## src/rtl/id_ex_pipe_reg_pkg.sv

```systemverilog
// Shared widths, ALU function codes and control payload for the ID/EX stage.
package id_ex_pipe_reg_pkg;

  localparam int unsigned DEF_DATA_WIDTH     = 32;
  localparam int unsigned DEF_ALU_OP_WIDTH   = 4;
  localparam int unsigned DEF_REG_ADDR_WIDTH = 5;
  localparam int unsigned DEF_CNT_WIDTH      = 16;

  // FUNC_ZERO doubles as the bubble op so a cleared register is a valid no-op.
  typedef enum logic [DEF_ALU_OP_WIDTH-1:0] {
    FUNC_ZERO   = 4'h0,
    FUNC_ADD    = 4'h1,
    FUNC_SUB    = 4'h2,
    FUNC_AND    = 4'h3,
    FUNC_OR     = 4'h4,
    FUNC_XOR    = 4'h5,
    FUNC_SLL    = 4'h6,
    FUNC_SRL    = 4'h7,
    FUNC_SRA    = 4'h8,
    FUNC_SLT    = 4'h9,
    FUNC_SLTU   = 4'hA,
    FUNC_PASS_B = 4'hB
  } alu_func_e;

  typedef struct packed {
    logic reg_write;
    logic mem_read;
    logic mem_write;
    logic mem_to_reg;
    logic is_halt;
  } ex_ctrl_t;

  localparam ex_ctrl_t CTRL_BUBBLE = '0;

endpackage

```

## src/rtl/id_ex_pipe_reg_if.sv

```systemverilog
// Decode-side, forwarding and execute-side signals of the ID/EX pipeline register.
interface id_ex_pipe_reg_if #(
  parameter int unsigned DATA_WIDTH     = 32,
  parameter int unsigned ALU_OP_WIDTH   = 4,
  parameter int unsigned REG_ADDR_WIDTH = 5,
  parameter int unsigned CNT_WIDTH      = 16
);
  logic                      stall;
  logic                      flush;
  logic                      in_valid;
  logic [DATA_WIDTH-1:0]     id_pc;
  logic [DATA_WIDTH-1:0]     id_rs1_data;
  logic [DATA_WIDTH-1:0]     id_rs2_data;
  logic [DATA_WIDTH-1:0]     id_imm;
  logic [REG_ADDR_WIDTH-1:0] id_rs1_addr;
  logic [REG_ADDR_WIDTH-1:0] id_rs2_addr;
  logic [REG_ADDR_WIDTH-1:0] id_rd_addr;
  logic [ALU_OP_WIDTH-1:0]   id_alu_op;
  logic                      id_alu_src;
  logic                      id_reg_write;
  logic                      id_mem_read;
  logic                      id_mem_write;
  logic                      id_mem_to_reg;
  logic                      id_is_halt;

  logic                      fwd_exmem_we;
  logic                      fwd_memwb_we;
  logic [REG_ADDR_WIDTH-1:0] fwd_exmem_rd;
  logic [REG_ADDR_WIDTH-1:0] fwd_memwb_rd;
  logic [DATA_WIDTH-1:0]     fwd_exmem_data;
  logic [DATA_WIDTH-1:0]     fwd_memwb_data;

  logic                      ex_valid;
  logic [DATA_WIDTH-1:0]     ex_pc;
  logic [ALU_OP_WIDTH-1:0]   ex_alu_op;
  logic [DATA_WIDTH-1:0]     ex_alu_in_1;
  logic [DATA_WIDTH-1:0]     ex_alu_in_2;
  logic [DATA_WIDTH-1:0]     ex_store_data;
  logic [REG_ADDR_WIDTH-1:0] ex_rs1_addr;
  logic [REG_ADDR_WIDTH-1:0] ex_rs2_addr;
  logic [REG_ADDR_WIDTH-1:0] ex_rd_addr;
  logic                      ex_reg_write;
  logic                      ex_mem_read;
  logic                      ex_mem_write;
  logic                      ex_mem_to_reg;
  logic                      ex_is_halt;
  logic [CNT_WIDTH-1:0]      bubble_count;

  modport master (
    output stall, flush, in_valid, id_pc, id_rs1_data, id_rs2_data, id_imm,
           id_rs1_addr, id_rs2_addr, id_rd_addr, id_alu_op, id_alu_src,
           id_reg_write, id_mem_read, id_mem_write, id_mem_to_reg, id_is_halt,
           fwd_exmem_we, fwd_memwb_we, fwd_exmem_rd, fwd_memwb_rd,
           fwd_exmem_data, fwd_memwb_data,
    input  ex_valid, ex_pc, ex_alu_op, ex_alu_in_1, ex_alu_in_2, ex_store_data,
           ex_rs1_addr, ex_rs2_addr, ex_rd_addr, ex_reg_write, ex_mem_read,
           ex_mem_write, ex_mem_to_reg, ex_is_halt, bubble_count
  );

  modport slave (
    input  stall, flush, in_valid, id_pc, id_rs1_data, id_rs2_data, id_imm,
           id_rs1_addr, id_rs2_addr, id_rd_addr, id_alu_op, id_alu_src,
           id_reg_write, id_mem_read, id_mem_write, id_mem_to_reg, id_is_halt,
           fwd_exmem_we, fwd_memwb_we, fwd_exmem_rd, fwd_memwb_rd,
           fwd_exmem_data, fwd_memwb_data,
    output ex_valid, ex_pc, ex_alu_op, ex_alu_in_1, ex_alu_in_2, ex_store_data,
           ex_rs1_addr, ex_rs2_addr, ex_rd_addr, ex_reg_write, ex_mem_read,
           ex_mem_write, ex_mem_to_reg, ex_is_halt, bubble_count
  );
endinterface

```

## src/rtl/id_ex_pipe_reg_fwd_operand_mux.sv

```systemverilog
// Resolves one EX operand against the EX/MEM and MEM/WB writebacks.
// Forwarding is compiled in only when FORWARDING_EN is defined.
module fwd_operand_mux #(
  parameter int unsigned DATA_WIDTH     = 32,
  parameter int unsigned REG_ADDR_WIDTH = 5
) (
  input  logic [REG_ADDR_WIDTH-1:0] rs_addr,
  input  logic [DATA_WIDTH-1:0]     rs_data,
  input  logic                      exmem_we,
  input  logic [REG_ADDR_WIDTH-1:0] exmem_rd,
  input  logic [DATA_WIDTH-1:0]     exmem_data,
  input  logic                      memwb_we,
  input  logic [REG_ADDR_WIDTH-1:0] memwb_rd,
  input  logic [DATA_WIDTH-1:0]     memwb_data,
  output logic [DATA_WIDTH-1:0]     rs_eff
);

`ifdef FORWARDING_EN
  // Youngest producer wins; x0 is hardwired and never forwarded.
  always_comb begin
    rs_eff = rs_data;
    if (rs_addr != '0) begin
      if (exmem_we && (exmem_rd == rs_addr)) begin
        rs_eff = exmem_data;
      end else if (memwb_we && (memwb_rd == rs_addr)) begin
        rs_eff = memwb_data;
      end
    end
  end
`else
  logic unused_fwd;
  assign unused_fwd = ^{rs_addr, exmem_we, exmem_rd, exmem_data,
                        memwb_we, memwb_rd, memwb_data};
  assign rs_eff     = rs_data;
`endif

endmodule

```

## src/rtl/id_ex_pipe_reg.sv

```systemverilog
// ID/EX pipeline register: stall/flush handling, ALU operand selection, bubble counter.
// Optional operand forwarding is enabled by the FORWARDING_EN macro.
module id_ex_pipe_reg
  import id_ex_pipe_reg_pkg::*;
#(
  parameter int unsigned DATA_WIDTH     = DEF_DATA_WIDTH,
  parameter int unsigned ALU_OP_WIDTH   = DEF_ALU_OP_WIDTH,
  parameter int unsigned REG_ADDR_WIDTH = DEF_REG_ADDR_WIDTH,
  parameter int unsigned CNT_WIDTH      = DEF_CNT_WIDTH
) (
  input logic             clk,
  input logic             reset,
  id_ex_pipe_reg_if.slave bus
);

  logic                      valid_q;
  logic [DATA_WIDTH-1:0]     pc_q;
  logic [DATA_WIDTH-1:0]     rs1_data_q;
  logic [DATA_WIDTH-1:0]     rs2_data_q;
  logic [DATA_WIDTH-1:0]     imm_q;
  logic [REG_ADDR_WIDTH-1:0] rs1_addr_q;
  logic [REG_ADDR_WIDTH-1:0] rs2_addr_q;
  logic [REG_ADDR_WIDTH-1:0] rd_addr_q;
  logic [ALU_OP_WIDTH-1:0]   alu_op_q;
  logic                      alu_src_q;
  ex_ctrl_t                  ctrl_q;
  logic [CNT_WIDTH-1:0]      bubble_q;
  logic [CNT_WIDTH-1:0]      bubble_inc;
  logic [DATA_WIDTH-1:0]     rs1_eff;
  logic [DATA_WIDTH-1:0]     rs2_eff;

  // Saturating increment: holds at all-ones instead of wrapping.
  assign bubble_inc = (bubble_q == '1) ? bubble_q : bubble_q + CNT_WIDTH'(1);

  always_ff @(posedge clk or negedge reset) begin
    if (!reset) begin
      valid_q    <= 1'b0;
      pc_q       <= '0;
      rs1_data_q <= '0;
      rs2_data_q <= '0;
      imm_q      <= '0;
      rs1_addr_q <= '0;
      rs2_addr_q <= '0;
      rd_addr_q  <= '0;
      alu_op_q   <= ALU_OP_WIDTH'(FUNC_ZERO);
      alu_src_q  <= 1'b0;
      ctrl_q     <= CTRL_BUBBLE;
      bubble_q   <= '0;
    end else if (bus.flush) begin
      valid_q    <= 1'b0;
      pc_q       <= '0;
      rs1_data_q <= '0;
      rs2_data_q <= '0;
      imm_q      <= '0;
      rs1_addr_q <= '0;
      rs2_addr_q <= '0;
      rd_addr_q  <= '0;
      alu_op_q   <= ALU_OP_WIDTH'(FUNC_ZERO);
      alu_src_q  <= 1'b0;
      ctrl_q     <= CTRL_BUBBLE;
      bubble_q   <= bubble_inc;
    end else if (!bus.stall) begin
      valid_q    <= bus.in_valid;
      pc_q       <= bus.id_pc;
      rs1_data_q <= bus.id_rs1_data;
      rs2_data_q <= bus.id_rs2_data;
      imm_q      <= bus.id_imm;
      rs1_addr_q <= bus.id_rs1_addr;
      rs2_addr_q <= bus.id_rs2_addr;
      rd_addr_q  <= bus.id_rd_addr;
      if (bus.in_valid) begin
        alu_op_q  <= bus.id_alu_op;
        alu_src_q <= bus.id_alu_src;
        ctrl_q    <= '{reg_write:  bus.id_reg_write,
                       mem_read:   bus.id_mem_read,
                       mem_write:  bus.id_mem_write,
                       mem_to_reg: bus.id_mem_to_reg,
                       is_halt:    bus.id_is_halt};
      end else begin
        alu_op_q  <= ALU_OP_WIDTH'(FUNC_ZERO);
        alu_src_q <= 1'b0;
        ctrl_q    <= CTRL_BUBBLE;
        bubble_q  <= bubble_inc;
      end
    end
  end

  fwd_operand_mux #(
    .DATA_WIDTH     (DATA_WIDTH),
    .REG_ADDR_WIDTH (REG_ADDR_WIDTH)
  ) u_fwd_rs1 (
    .rs_addr    (rs1_addr_q),
    .rs_data    (rs1_data_q),
    .exmem_we   (bus.fwd_exmem_we),
    .exmem_rd   (bus.fwd_exmem_rd),
    .exmem_data (bus.fwd_exmem_data),
    .memwb_we   (bus.fwd_memwb_we),
    .memwb_rd   (bus.fwd_memwb_rd),
    .memwb_data (bus.fwd_memwb_data),
    .rs_eff     (rs1_eff)
  );

  fwd_operand_mux #(
    .DATA_WIDTH     (DATA_WIDTH),
    .REG_ADDR_WIDTH (REG_ADDR_WIDTH)
  ) u_fwd_rs2 (
    .rs_addr    (rs2_addr_q),
    .rs_data    (rs2_data_q),
    .exmem_we   (bus.fwd_exmem_we),
    .exmem_rd   (bus.fwd_exmem_rd),
    .exmem_data (bus.fwd_exmem_data),
    .memwb_we   (bus.fwd_memwb_we),
    .memwb_rd   (bus.fwd_memwb_rd),
    .memwb_data (bus.fwd_memwb_data),
    .rs_eff     (rs2_eff)
  );

  assign bus.ex_valid      = valid_q;
  assign bus.ex_pc         = pc_q;
  assign bus.ex_alu_op     = alu_op_q;
  assign bus.ex_alu_in_1   = rs1_eff;
  assign bus.ex_alu_in_2   = alu_src_q ? imm_q : rs2_eff;
  assign bus.ex_store_data = rs2_eff;
  assign bus.ex_rs1_addr   = rs1_addr_q;
  assign bus.ex_rs2_addr   = rs2_addr_q;
  assign bus.ex_rd_addr    = rd_addr_q;
  assign bus.ex_reg_write  = ctrl_q.reg_write;
  assign bus.ex_mem_read   = ctrl_q.mem_read;
  assign bus.ex_mem_write  = ctrl_q.mem_write;
  assign bus.ex_mem_to_reg = ctrl_q.mem_to_reg;
  assign bus.ex_is_halt    = ctrl_q.is_halt;
  assign bus.bubble_count  = bubble_q;

endmodule

```

## src/flat_wrapper.sv

```systemverilog
// flat-port wrapper written by rule: the top's interface ports become plain ports
module id_ex_pipe_reg_flat import id_ex_pipe_reg_pkg::*;
#(
  parameter int unsigned DATA_WIDTH     = DEF_DATA_WIDTH,
  parameter int unsigned ALU_OP_WIDTH   = DEF_ALU_OP_WIDTH,
  parameter int unsigned REG_ADDR_WIDTH = DEF_REG_ADDR_WIDTH,
  parameter int unsigned CNT_WIDTH      = DEF_CNT_WIDTH
)
  (clk, reset, bus_stall, bus_flush, bus_in_valid, bus_id_pc, bus_id_rs1_data, bus_id_rs2_data, bus_id_imm, bus_id_rs1_addr, bus_id_rs2_addr, bus_id_rd_addr, bus_id_alu_op, bus_id_alu_src, bus_id_reg_write, bus_id_mem_read, bus_id_mem_write, bus_id_mem_to_reg, bus_id_is_halt, bus_fwd_exmem_we, bus_fwd_memwb_we, bus_fwd_exmem_rd, bus_fwd_memwb_rd, bus_fwd_exmem_data, bus_fwd_memwb_data, bus_ex_valid, bus_ex_pc, bus_ex_alu_op, bus_ex_alu_in_1, bus_ex_alu_in_2, bus_ex_store_data, bus_ex_rs1_addr, bus_ex_rs2_addr, bus_ex_rd_addr, bus_ex_reg_write, bus_ex_mem_read, bus_ex_mem_write, bus_ex_mem_to_reg, bus_ex_is_halt, bus_bubble_count);
  id_ex_pipe_reg_if #(.DATA_WIDTH(DATA_WIDTH), .ALU_OP_WIDTH(ALU_OP_WIDTH), .REG_ADDR_WIDTH(REG_ADDR_WIDTH), .CNT_WIDTH(CNT_WIDTH)) bus_i ();
  input logic clk;
  input logic reset;
  input wire logic [$bits(bus_i.stall)-1:0] bus_stall;
  input wire logic [$bits(bus_i.flush)-1:0] bus_flush;
  input wire logic [$bits(bus_i.in_valid)-1:0] bus_in_valid;
  input wire logic [$bits(bus_i.id_pc)-1:0] bus_id_pc;
  input wire logic [$bits(bus_i.id_rs1_data)-1:0] bus_id_rs1_data;
  input wire logic [$bits(bus_i.id_rs2_data)-1:0] bus_id_rs2_data;
  input wire logic [$bits(bus_i.id_imm)-1:0] bus_id_imm;
  input wire logic [$bits(bus_i.id_rs1_addr)-1:0] bus_id_rs1_addr;
  input wire logic [$bits(bus_i.id_rs2_addr)-1:0] bus_id_rs2_addr;
  input wire logic [$bits(bus_i.id_rd_addr)-1:0] bus_id_rd_addr;
  input wire logic [$bits(bus_i.id_alu_op)-1:0] bus_id_alu_op;
  input wire logic [$bits(bus_i.id_alu_src)-1:0] bus_id_alu_src;
  input wire logic [$bits(bus_i.id_reg_write)-1:0] bus_id_reg_write;
  input wire logic [$bits(bus_i.id_mem_read)-1:0] bus_id_mem_read;
  input wire logic [$bits(bus_i.id_mem_write)-1:0] bus_id_mem_write;
  input wire logic [$bits(bus_i.id_mem_to_reg)-1:0] bus_id_mem_to_reg;
  input wire logic [$bits(bus_i.id_is_halt)-1:0] bus_id_is_halt;
  input wire logic [$bits(bus_i.fwd_exmem_we)-1:0] bus_fwd_exmem_we;
  input wire logic [$bits(bus_i.fwd_memwb_we)-1:0] bus_fwd_memwb_we;
  input wire logic [$bits(bus_i.fwd_exmem_rd)-1:0] bus_fwd_exmem_rd;
  input wire logic [$bits(bus_i.fwd_memwb_rd)-1:0] bus_fwd_memwb_rd;
  input wire logic [$bits(bus_i.fwd_exmem_data)-1:0] bus_fwd_exmem_data;
  input wire logic [$bits(bus_i.fwd_memwb_data)-1:0] bus_fwd_memwb_data;
  output wire logic [$bits(bus_i.ex_valid)-1:0] bus_ex_valid;
  output wire logic [$bits(bus_i.ex_pc)-1:0] bus_ex_pc;
  output wire logic [$bits(bus_i.ex_alu_op)-1:0] bus_ex_alu_op;
  output wire logic [$bits(bus_i.ex_alu_in_1)-1:0] bus_ex_alu_in_1;
  output wire logic [$bits(bus_i.ex_alu_in_2)-1:0] bus_ex_alu_in_2;
  output wire logic [$bits(bus_i.ex_store_data)-1:0] bus_ex_store_data;
  output wire logic [$bits(bus_i.ex_rs1_addr)-1:0] bus_ex_rs1_addr;
  output wire logic [$bits(bus_i.ex_rs2_addr)-1:0] bus_ex_rs2_addr;
  output wire logic [$bits(bus_i.ex_rd_addr)-1:0] bus_ex_rd_addr;
  output wire logic [$bits(bus_i.ex_reg_write)-1:0] bus_ex_reg_write;
  output wire logic [$bits(bus_i.ex_mem_read)-1:0] bus_ex_mem_read;
  output wire logic [$bits(bus_i.ex_mem_write)-1:0] bus_ex_mem_write;
  output wire logic [$bits(bus_i.ex_mem_to_reg)-1:0] bus_ex_mem_to_reg;
  output wire logic [$bits(bus_i.ex_is_halt)-1:0] bus_ex_is_halt;
  output wire logic [$bits(bus_i.bubble_count)-1:0] bus_bubble_count;
  assign bus_i.stall = bus_stall;
  assign bus_i.flush = bus_flush;
  assign bus_i.in_valid = bus_in_valid;
  assign bus_i.id_pc = bus_id_pc;
  assign bus_i.id_rs1_data = bus_id_rs1_data;
  assign bus_i.id_rs2_data = bus_id_rs2_data;
  assign bus_i.id_imm = bus_id_imm;
  assign bus_i.id_rs1_addr = bus_id_rs1_addr;
  assign bus_i.id_rs2_addr = bus_id_rs2_addr;
  assign bus_i.id_rd_addr = bus_id_rd_addr;
  assign bus_i.id_alu_op = bus_id_alu_op;
  assign bus_i.id_alu_src = bus_id_alu_src;
  assign bus_i.id_reg_write = bus_id_reg_write;
  assign bus_i.id_mem_read = bus_id_mem_read;
  assign bus_i.id_mem_write = bus_id_mem_write;
  assign bus_i.id_mem_to_reg = bus_id_mem_to_reg;
  assign bus_i.id_is_halt = bus_id_is_halt;
  assign bus_i.fwd_exmem_we = bus_fwd_exmem_we;
  assign bus_i.fwd_memwb_we = bus_fwd_memwb_we;
  assign bus_i.fwd_exmem_rd = bus_fwd_exmem_rd;
  assign bus_i.fwd_memwb_rd = bus_fwd_memwb_rd;
  assign bus_i.fwd_exmem_data = bus_fwd_exmem_data;
  assign bus_i.fwd_memwb_data = bus_fwd_memwb_data;
  assign bus_ex_valid = bus_i.ex_valid;
  assign bus_ex_pc = bus_i.ex_pc;
  assign bus_ex_alu_op = bus_i.ex_alu_op;
  assign bus_ex_alu_in_1 = bus_i.ex_alu_in_1;
  assign bus_ex_alu_in_2 = bus_i.ex_alu_in_2;
  assign bus_ex_store_data = bus_i.ex_store_data;
  assign bus_ex_rs1_addr = bus_i.ex_rs1_addr;
  assign bus_ex_rs2_addr = bus_i.ex_rs2_addr;
  assign bus_ex_rd_addr = bus_i.ex_rd_addr;
  assign bus_ex_reg_write = bus_i.ex_reg_write;
  assign bus_ex_mem_read = bus_i.ex_mem_read;
  assign bus_ex_mem_write = bus_i.ex_mem_write;
  assign bus_ex_mem_to_reg = bus_i.ex_mem_to_reg;
  assign bus_ex_is_halt = bus_i.ex_is_halt;
  assign bus_bubble_count = bus_i.bubble_count;
  id_ex_pipe_reg #(.DATA_WIDTH(DATA_WIDTH), .ALU_OP_WIDTH(ALU_OP_WIDTH), .REG_ADDR_WIDTH(REG_ADDR_WIDTH), .CNT_WIDTH(CNT_WIDTH)) u_core (.clk(clk), .reset(reset), .bus(bus_i));
endmodule
```

## config.mk

```make
export PLATFORM = asap7
export DESIGN_NAME = id_ex_pipe_reg_flat
export DESIGN_NICKNAME = d
export VERILOG_FILES = /design/src/rtl/id_ex_pipe_reg_pkg.sv /design/src/rtl/id_ex_pipe_reg_if.sv /design/src/rtl/id_ex_pipe_reg_fwd_operand_mux.sv /design/src/rtl/id_ex_pipe_reg.sv /design/src/flat_wrapper.sv
export SDC_FILE = /design/constraint.sdc
export NUM_CORES = 1
export LEC_CHECK = 0
export CAP_MARGIN = 20
export CORE_MARGIN = 1
export CORE_UTILIZATION = 40
export CORNER = BC
export DETAILED_ROUTE_END_ITERATION = 10
export DONT_BUFFER_PORTS = 1
export PLACE_DENSITY_LB_ADDON = 0.25
export SETUP_SLACK_MARGIN = 10.0
export SYNTH_ARGS = -nofsm -noshare
export SYNTH_HDL_FRONTEND = slang
export SYNTH_SLANG_ARGS = --single-unit
```

## constraint.sdc

```tcl
# times in ps, capacitances in fF
create_clock -name clk -period 380 [get_ports clk]
set_input_delay 57 -clock clk [delete_from_list [all_inputs] [get_ports clk]]
set_output_delay 57 -clock clk [all_outputs]
set_load 0.5 [all_outputs]
```

==> impl_metrics.tcl, run 1 <==
set metrics [dict create \
    num_rows 65 \
    final.setup.tns_ps 0 \
    die-area_um2 394 \
    root_buffer "BUFx4" \
    cts_tree "done" \
    slew_viol_final 0 \
    slew_headroom_pct 35.6 \
    cts_made_buffers 17 \
    max_freq_mhz 3900 \
    synth.distinct_cells 25 \
    r2r_start "u_core.bus.bubble_count[1]" \
    via_count 8312 \
    chipWidth_um 19.8 \
    grt_pass1_vias 7670 \
    crit_required_ps 323 \
    yosys_warnings 1 \
    synth.avg_cell_area_um2 0.133 \
    cts_sinks 170 \
    ctsHtreeMaxLevel 4 \
    wl_per_cell_um 2.25 \
    worst_pin_slew_ps 206 \
    diodes 0 \
    first_pass_iters 4 \
    r2r_slack_ps 178 \
    wl_m3_mm 1.14 \
    postRouteAntennaNets 0 \
    reg2reg_depth 4 \
    ioPinCount 403 \
    cp_slowest_stage_delay_ps 43 \
    wirelength_mm 2.83 \
    layout-drive-gt1-share_pct 34.8 \
    initial_utilization_pct 40.7 \
    worstReg2RegEnd "u_core.bus.bubble_count[11]" \
    num-nets-final 1351 \
    post_drt_via_cell_ratio 6.60 \
    path_clk_slew_ps 16 \
    status "complete, no violations" \
    drt_iter0_drc 191 \
    synthFlopType "DFFASRHQNx1" \
    totalPowerFinal_w 0.00149 \
    p_per_area_mw_per_mm2 10400 \
    drc 0 \
    path_cells "BUFx3, NAND2x1, OA21x2" \
    min_period_over_period_pct 67.5 \
    cts_setup_buffers 0 \
    ys_seq_area_share_pct 50.6 \
    cp-start-kind "flop" \
    ys_ff_latch 170 \
    insertion_delay_ps 63 \
    setup_viol 0 \
    whs_path_depth 2 \
    track_usage_pct 8.68 \
    critPathBufInv 1 \
    skew_ps 3.95 \
    ctsLongestPathBuffers 2 \
    min_to "u_core.rs1_data_q[5]" \
    synth_area_um2 127 \
    grt_max_degree 171 \
    grt.overflow.total 0 \
    area_delta_synth_final_pct 11.9 \
    hpwl_mm 1.93 \
    cp_top_family "flip-flops" \
    wl_m4_um 443 \
    finalCriticalPeriod_ps 256 \
    async_flop_share_pct 100 \
    hold_ws_ps 4.46 \
    hold_buffers 11 \
    port_buffers 0 \
    holdCritStartpoint "bus_id_rs1_data[5]" \
    fillers 1679 \
    cp_max_fo 40 \
    ir_worst_vdd_mv 3.14 \
    worst_ep_arrival_time_ps 199 \
    rsz0062_at_grt "false" \
    cp-end-kind "primary output" \
    hp-class "input pin to flop" \
    slowest_stage "DFFASRHQNx1" \
    hold_viol_final 0 \
    max_cap_viol_count 0 \
    place_congestion 0.550 \
    die_y_um 19.8 \
    netlist_instances 960 \
    grt_pass1_wl_mm 4.24 \
    core_um2 313 \
    p_leak_nw 71.1 \
    wl_m2_mm 1.00 \
    worstSetupPathType "flop to primary output" \
]
[layout by cell type, fill, tap and decap left out]
cell         count
BUFx2           20
INVx5            3
XNOR2x2          1
AO32x1          10
AOI21x1          4
OA21x2          32
XNOR2x1         10
OR5x1            4
BUFx3            3
TIEHIx1        170
DFFASRHQNx1    170
OR3x1            3
BUFx4            1
OR4x1            5
INVx1          172
INVx2            2
OA211x2          1
AND4x2           5
OR2x2            4
AND2x2         286
AND3x1           3
AND5x1           1
BUFx12           1
NAND2x1         33
NOR2x1           8
BUFx8            4
BUFx16f          3
INVx4            4
OR4x2            1
AO21x1         143
AND3x2           1
OAI21x1          1
BUFx10          16
BUFx6f           4
INVx3            1
[logic make-up after synthesis]
group                  synth area share [%]
AO/OA/AOI/OAI                          13.8
XOR/XNOR                               1.50
other                                0.0343
buffers and inverters                  9.41
flip-flops                             50.6
AND/OR/NAND/NOR                        24.6
[synthesized netlist by cell type (5+ instances only)]
library cell  count  share of area [%]
AND2x2          286                 20
AND4x2            5               0.46
AO21x1          143                9.8
AO32x1           10               0.92
BUFx2            58                3.3
DFFASRHQNx1     170                 51
INVx1           174                6.0
NAND2x1          33                2.3
NOR2x1            8               0.55
OA21x2           32                2.6
OR4x1             5               0.40
XNOR2x1          10                1.4
[worst register-to-register path, stage delays in order (launching register included)]
cell and delay [ps]:
DFFASRHQNx1 56, OR5x1 47, OR4x1 48, AND4x2 27
AOI21x1 9
[report_power, final]
part	internal [W]	switching [W]	total, W	leakage (nW)
combinational	0.000152	0.000154	0.000307	48.2
sequential	0.000537	0.0000515	0.000588	18.3
clock	0.000324	0.000269	0.000593	4.58
total	0.00101	0.000474	0.00149	71.1
[layout make-up]
type                            instances  area (um2)  area share, %
Inverter                              174        7.64           5.36
Sequential cell                       170        64.4           45.2
Tie cell                              170        7.44           5.22
Clock buffer                           24        4.34           3.05
Timing Repair Buffer                   28        3.22           2.26
Tap cell                              130        3.79           2.66
Multi-Input combinational cell        556        50.9           35.7
Clock inverter                          8       0.729          0.511
[worst max-delay path by stage]
stage                     slack (ps)                           to                  startpoint  cells past startpoint
final                            124           bus_ex_alu_in_2[3]            u_core.alu_src_q                      3
after global routing             110           bus_ex_alu_in_2[3]            u_core.alu_src_q                      3
after CTS                        124          bus_ex_alu_in_2[20]            u_core.alu_src_q                      3
after detailed placement         153        u_core.bus.ex_is_halt                   bus_flush                      3
after global placement           155      u_core.bus.ex_alu_op[2]                   bus_flush                      3
after floorplan                  199  u_core.bus.bubble_count[12]  u_core.bus.bubble_count[1]                      5
[metrics by stage]
step	cell area, um2	utilization, %	std cells	setup WS [ps]
2_1_floorplan	135	-	1129	199
3_3_place_gp	135	43.2	1207	155
3_5_place_dp	135	43.2	1207	153
4_1_cts	141	45.1	1250	124
5_1_grt	143	45.6	1260	110
6_report	143	45.6	1260	124
[per-layer routing]
metal | share of wire, % | GRT usage (%) | up-vias
M1 | - | - | 3041
M2 | 35 | 18.9 | 4480
M3 | 40 | 14.6 | 609
M4 | 16 | 5.70 | 182
M5 | 8.7 | 4.35 | 0
M6 | 0 | 0 | 0
M7 | 0 | 0 | -
(Power assumes the default switching activity.)
==> inputs of run 2 (changes only) <==
==> constraint.sdc (replaced) <==
# times in ps, capacitances in fF
create_clock -name clk -period 228 [get_ports clk]
set_input_delay 34.2 -clock clk [delete_from_list [all_inputs] [get_ports clk]]
set_output_delay 34.2 -clock clk [all_outputs]
set_load 0.5 [all_outputs]
==> run 2 against run 1 <==
  * Flip-flop and latch count unchanged
  * Critical path depth unchanged
  * Register-to-register slack worse by 150 ps
  * Design area up 15%
  * Largest power group is now sequential cells
  * Setup slack worse by 110 ps
  * Via count up 18%
  * The flow now finishes with violations (negative hold slack)
  * Cell count up 24%
  * Count of clock-buffer cells in the layout down 2
==> impl_metrics.tcl, run 2 (synthesized netlist as in run 1, its figures left out) <==
set metrics [dict create \
    final_cell_mix "BUFx2 (323), AND2x2 (286), INVx1 (172)" \
    setup_viol 0 \
    rsz0062_at_grt "true" \
    place_congestion 0.550 \
    die_y_um 19.8 \
    ctsLongestPathBuffers 2 \
    slowest_stage "DFFASRHQNx1" \
    reg2reg_depth 4 \
    root_buffer "BUFx4" \
    fillers 1600 \
    crit_required_ps 194 \
    critPathBufInv 1 \
    whs_path_depth 2 \
    core_um2 313 \
    p_per_area_mw_per_mm2 15700 \
    register_area_um2 64.4 \
    r2r_slack_ps 29 \
    cp-start-kind "flop" \
    hpwl_mm 1.92 \
    port_buffers 0 \
    p_int_w 0.00178 \
    hold_ws_ps -0.644 \
    worstSetupPathType "flop to primary output" \
    insertion_delay_ps 63 \
    postRouteAntennaNets 0 \
    ir_worst_vdd_mv 5.12 \
    path_clk_slew_ps 14 \
    hp-class "input pin to flop" \
    first_pass_iters 4 \
    ctsHtreeMaxLevel 4 \
    diodes 0 \
    grt_pass1_wl_mm 4.57 \
    pwr-share-clk_pct 36.5 \
    r2r_start "u_core.bus.bubble_count[3]" \
    crit_path_start "u_core.alu_src_q" \
    worst_ep_arrival_time_ps 179 \
    grt_max_degree 171 \
    holdCritStartpoint "bus_stall" \
    worstReg2RegEnd "u_core.bus.bubble_count[7]" \
    cp_top_family "flip-flops" \
    hold_viol_final 1 \
    die-area_um2 394 \
    p_leak_nw 84.6 \
    wl_per_cell_um 1.95 \
    drc 0 \
    skew_ps 4.43 \
    status "finished, violations left" \
    final_common_cell "BUFx2" \
    wirelength_mm 3.05 \
    cts_tree "done" \
    max_freq_mhz 4690 \
    p_seq_share_pct 37.6 \
    num_rows 65 \
    cp_max_fo 23 \
    min_period_over_period_pct 93.6 \
    grt_pass1_vias 8905 \
    slew_viol_final 0 \
    via_count 9782 \
    initial_utilization_pct 40.7 \
    worst_pin_slew_ps 241 \
    min_to "u_core.bus.ex_mem_read" \
    p_sw_w 0.000802 \
    placed_cell_area_um2 136 \
    totalPowerFinal_w 0.00258 \
    max_cap_viol_count 0 \
    utilization_pct 52.6 \
    cts_made_buffers 17 \
    final_area_um2 165 \
    p_sw_share_pct 31.1 \
    chipWidth_um 19.8 \
    layout-drive-gt1-share_pct 48.5 \
    post_drt_via_cell_ratio 6.26 \
    track_usage_pct 9.14 \
    cts_sinks 170 \
    final.setup.tns_ps 0 \
    multi_input_area_um2 50.9 \
    grt.overflow.total 0 \
    cp_slowest_stage_delay_ps 46 \
    drt_iter0_drc 246 \
    num-nets-final 1657 \
    area_delta_synth_final_pct 29.2 \
    ioPinCount 403 \
    violations "negative hold slack" \
    path_cells "BUFx5, NAND2x1, OA21x2" \
    cp-end-kind "primary output" \
    power_frac_comb_pct 25.9 \
    finalCriticalPeriod_ps 213 \
    slew_headroom_pct 24.5 \
]
[run 2: changes by cell type in the layout (fill, tap and decap cells not counted), sizes merged]
cell,change
BUF,+304
INV,-2
[run 2: final cells by class]
cell class	count	area share (%)
Clock inverter	6	0.301
Multi-Input combinational cell	556	30.9
Sequential cell	170	39.2
Timing Repair Buffer	334	15.6
Tie cell	170	4.52
Clock buffer	22	2.52
Inverter	174	4.64
Tap cell	130	2.30
[run 2: worst max path at each step]
stage	cells past startpoint	end
after floorplan	5	u_core.bus.bubble_count[12]
after global placement	4	u_core.bus.bubble_count[11]
after detailed placement	4	u_core.bus.bubble_count[11]
after CTS	3	bus_ex_alu_in_2[23]
after global routing	3	bus_ex_alu_in_2[17]
final	3	bus_ex_alu_in_2[27]
[run 2: worst register-to-register path: cells and delay by family (launching register included)]
family,cells,stage delay (ps)
flops,1,53
simple gates,3,121
xor+xnor,1,9
[run 2: power by group through the flow]
stage | combinational, W | sequential, W | clock (W)
2_1_floorplan | 0.000446 | 0.000988 | 0
3_5_place_dp | 0.000494 | 0.000987 | 0
6_report | 0.000668 | 0.000970 | 0.000943
3_3_place_gp | 0.000492 | 0.000986 | 0
5_1_grt | 0.000705 | 0.000976 | 0.000989
4_1_cts | 0.000629 | 0.000971 | 0.000962
[run 2: what timing repair did]
action | CTS | global route
endpoints found under the hold margin | 329 | 55
hold buffers | 248 | 74
setup buffers | 0 | 0
endpoints found under the setup margin | 4 | 32
[run 2: layer usage]
| layer | wire (um) | part of all wire, % | GRT usage (%) |
|---|---|---|---|
| M2 | 1040 | 34 | 20.1 |
| M3 | 1390 | 46 | 17.2 |
| M7 | 0 | 0 | 0 |
| M6 | 0 | 0 | 0 |
| M4 | 469 | 15 | 5.15 |
| M5 | 152 | 5.0 | 2.84 |
[run 2: through the flow]
| stage | worst slack, ps | cells |
|---|---|---|
| final | 14.6 | 1562 |
| after global routing | 7.39 | 1562 |
| after CTS | 8.98 | 1486 |
| after detailed placement | 31.8 | 1210 |
| after global placement | 32.2 | 1210 |
| after floorplan | 46.7 | 1129 |
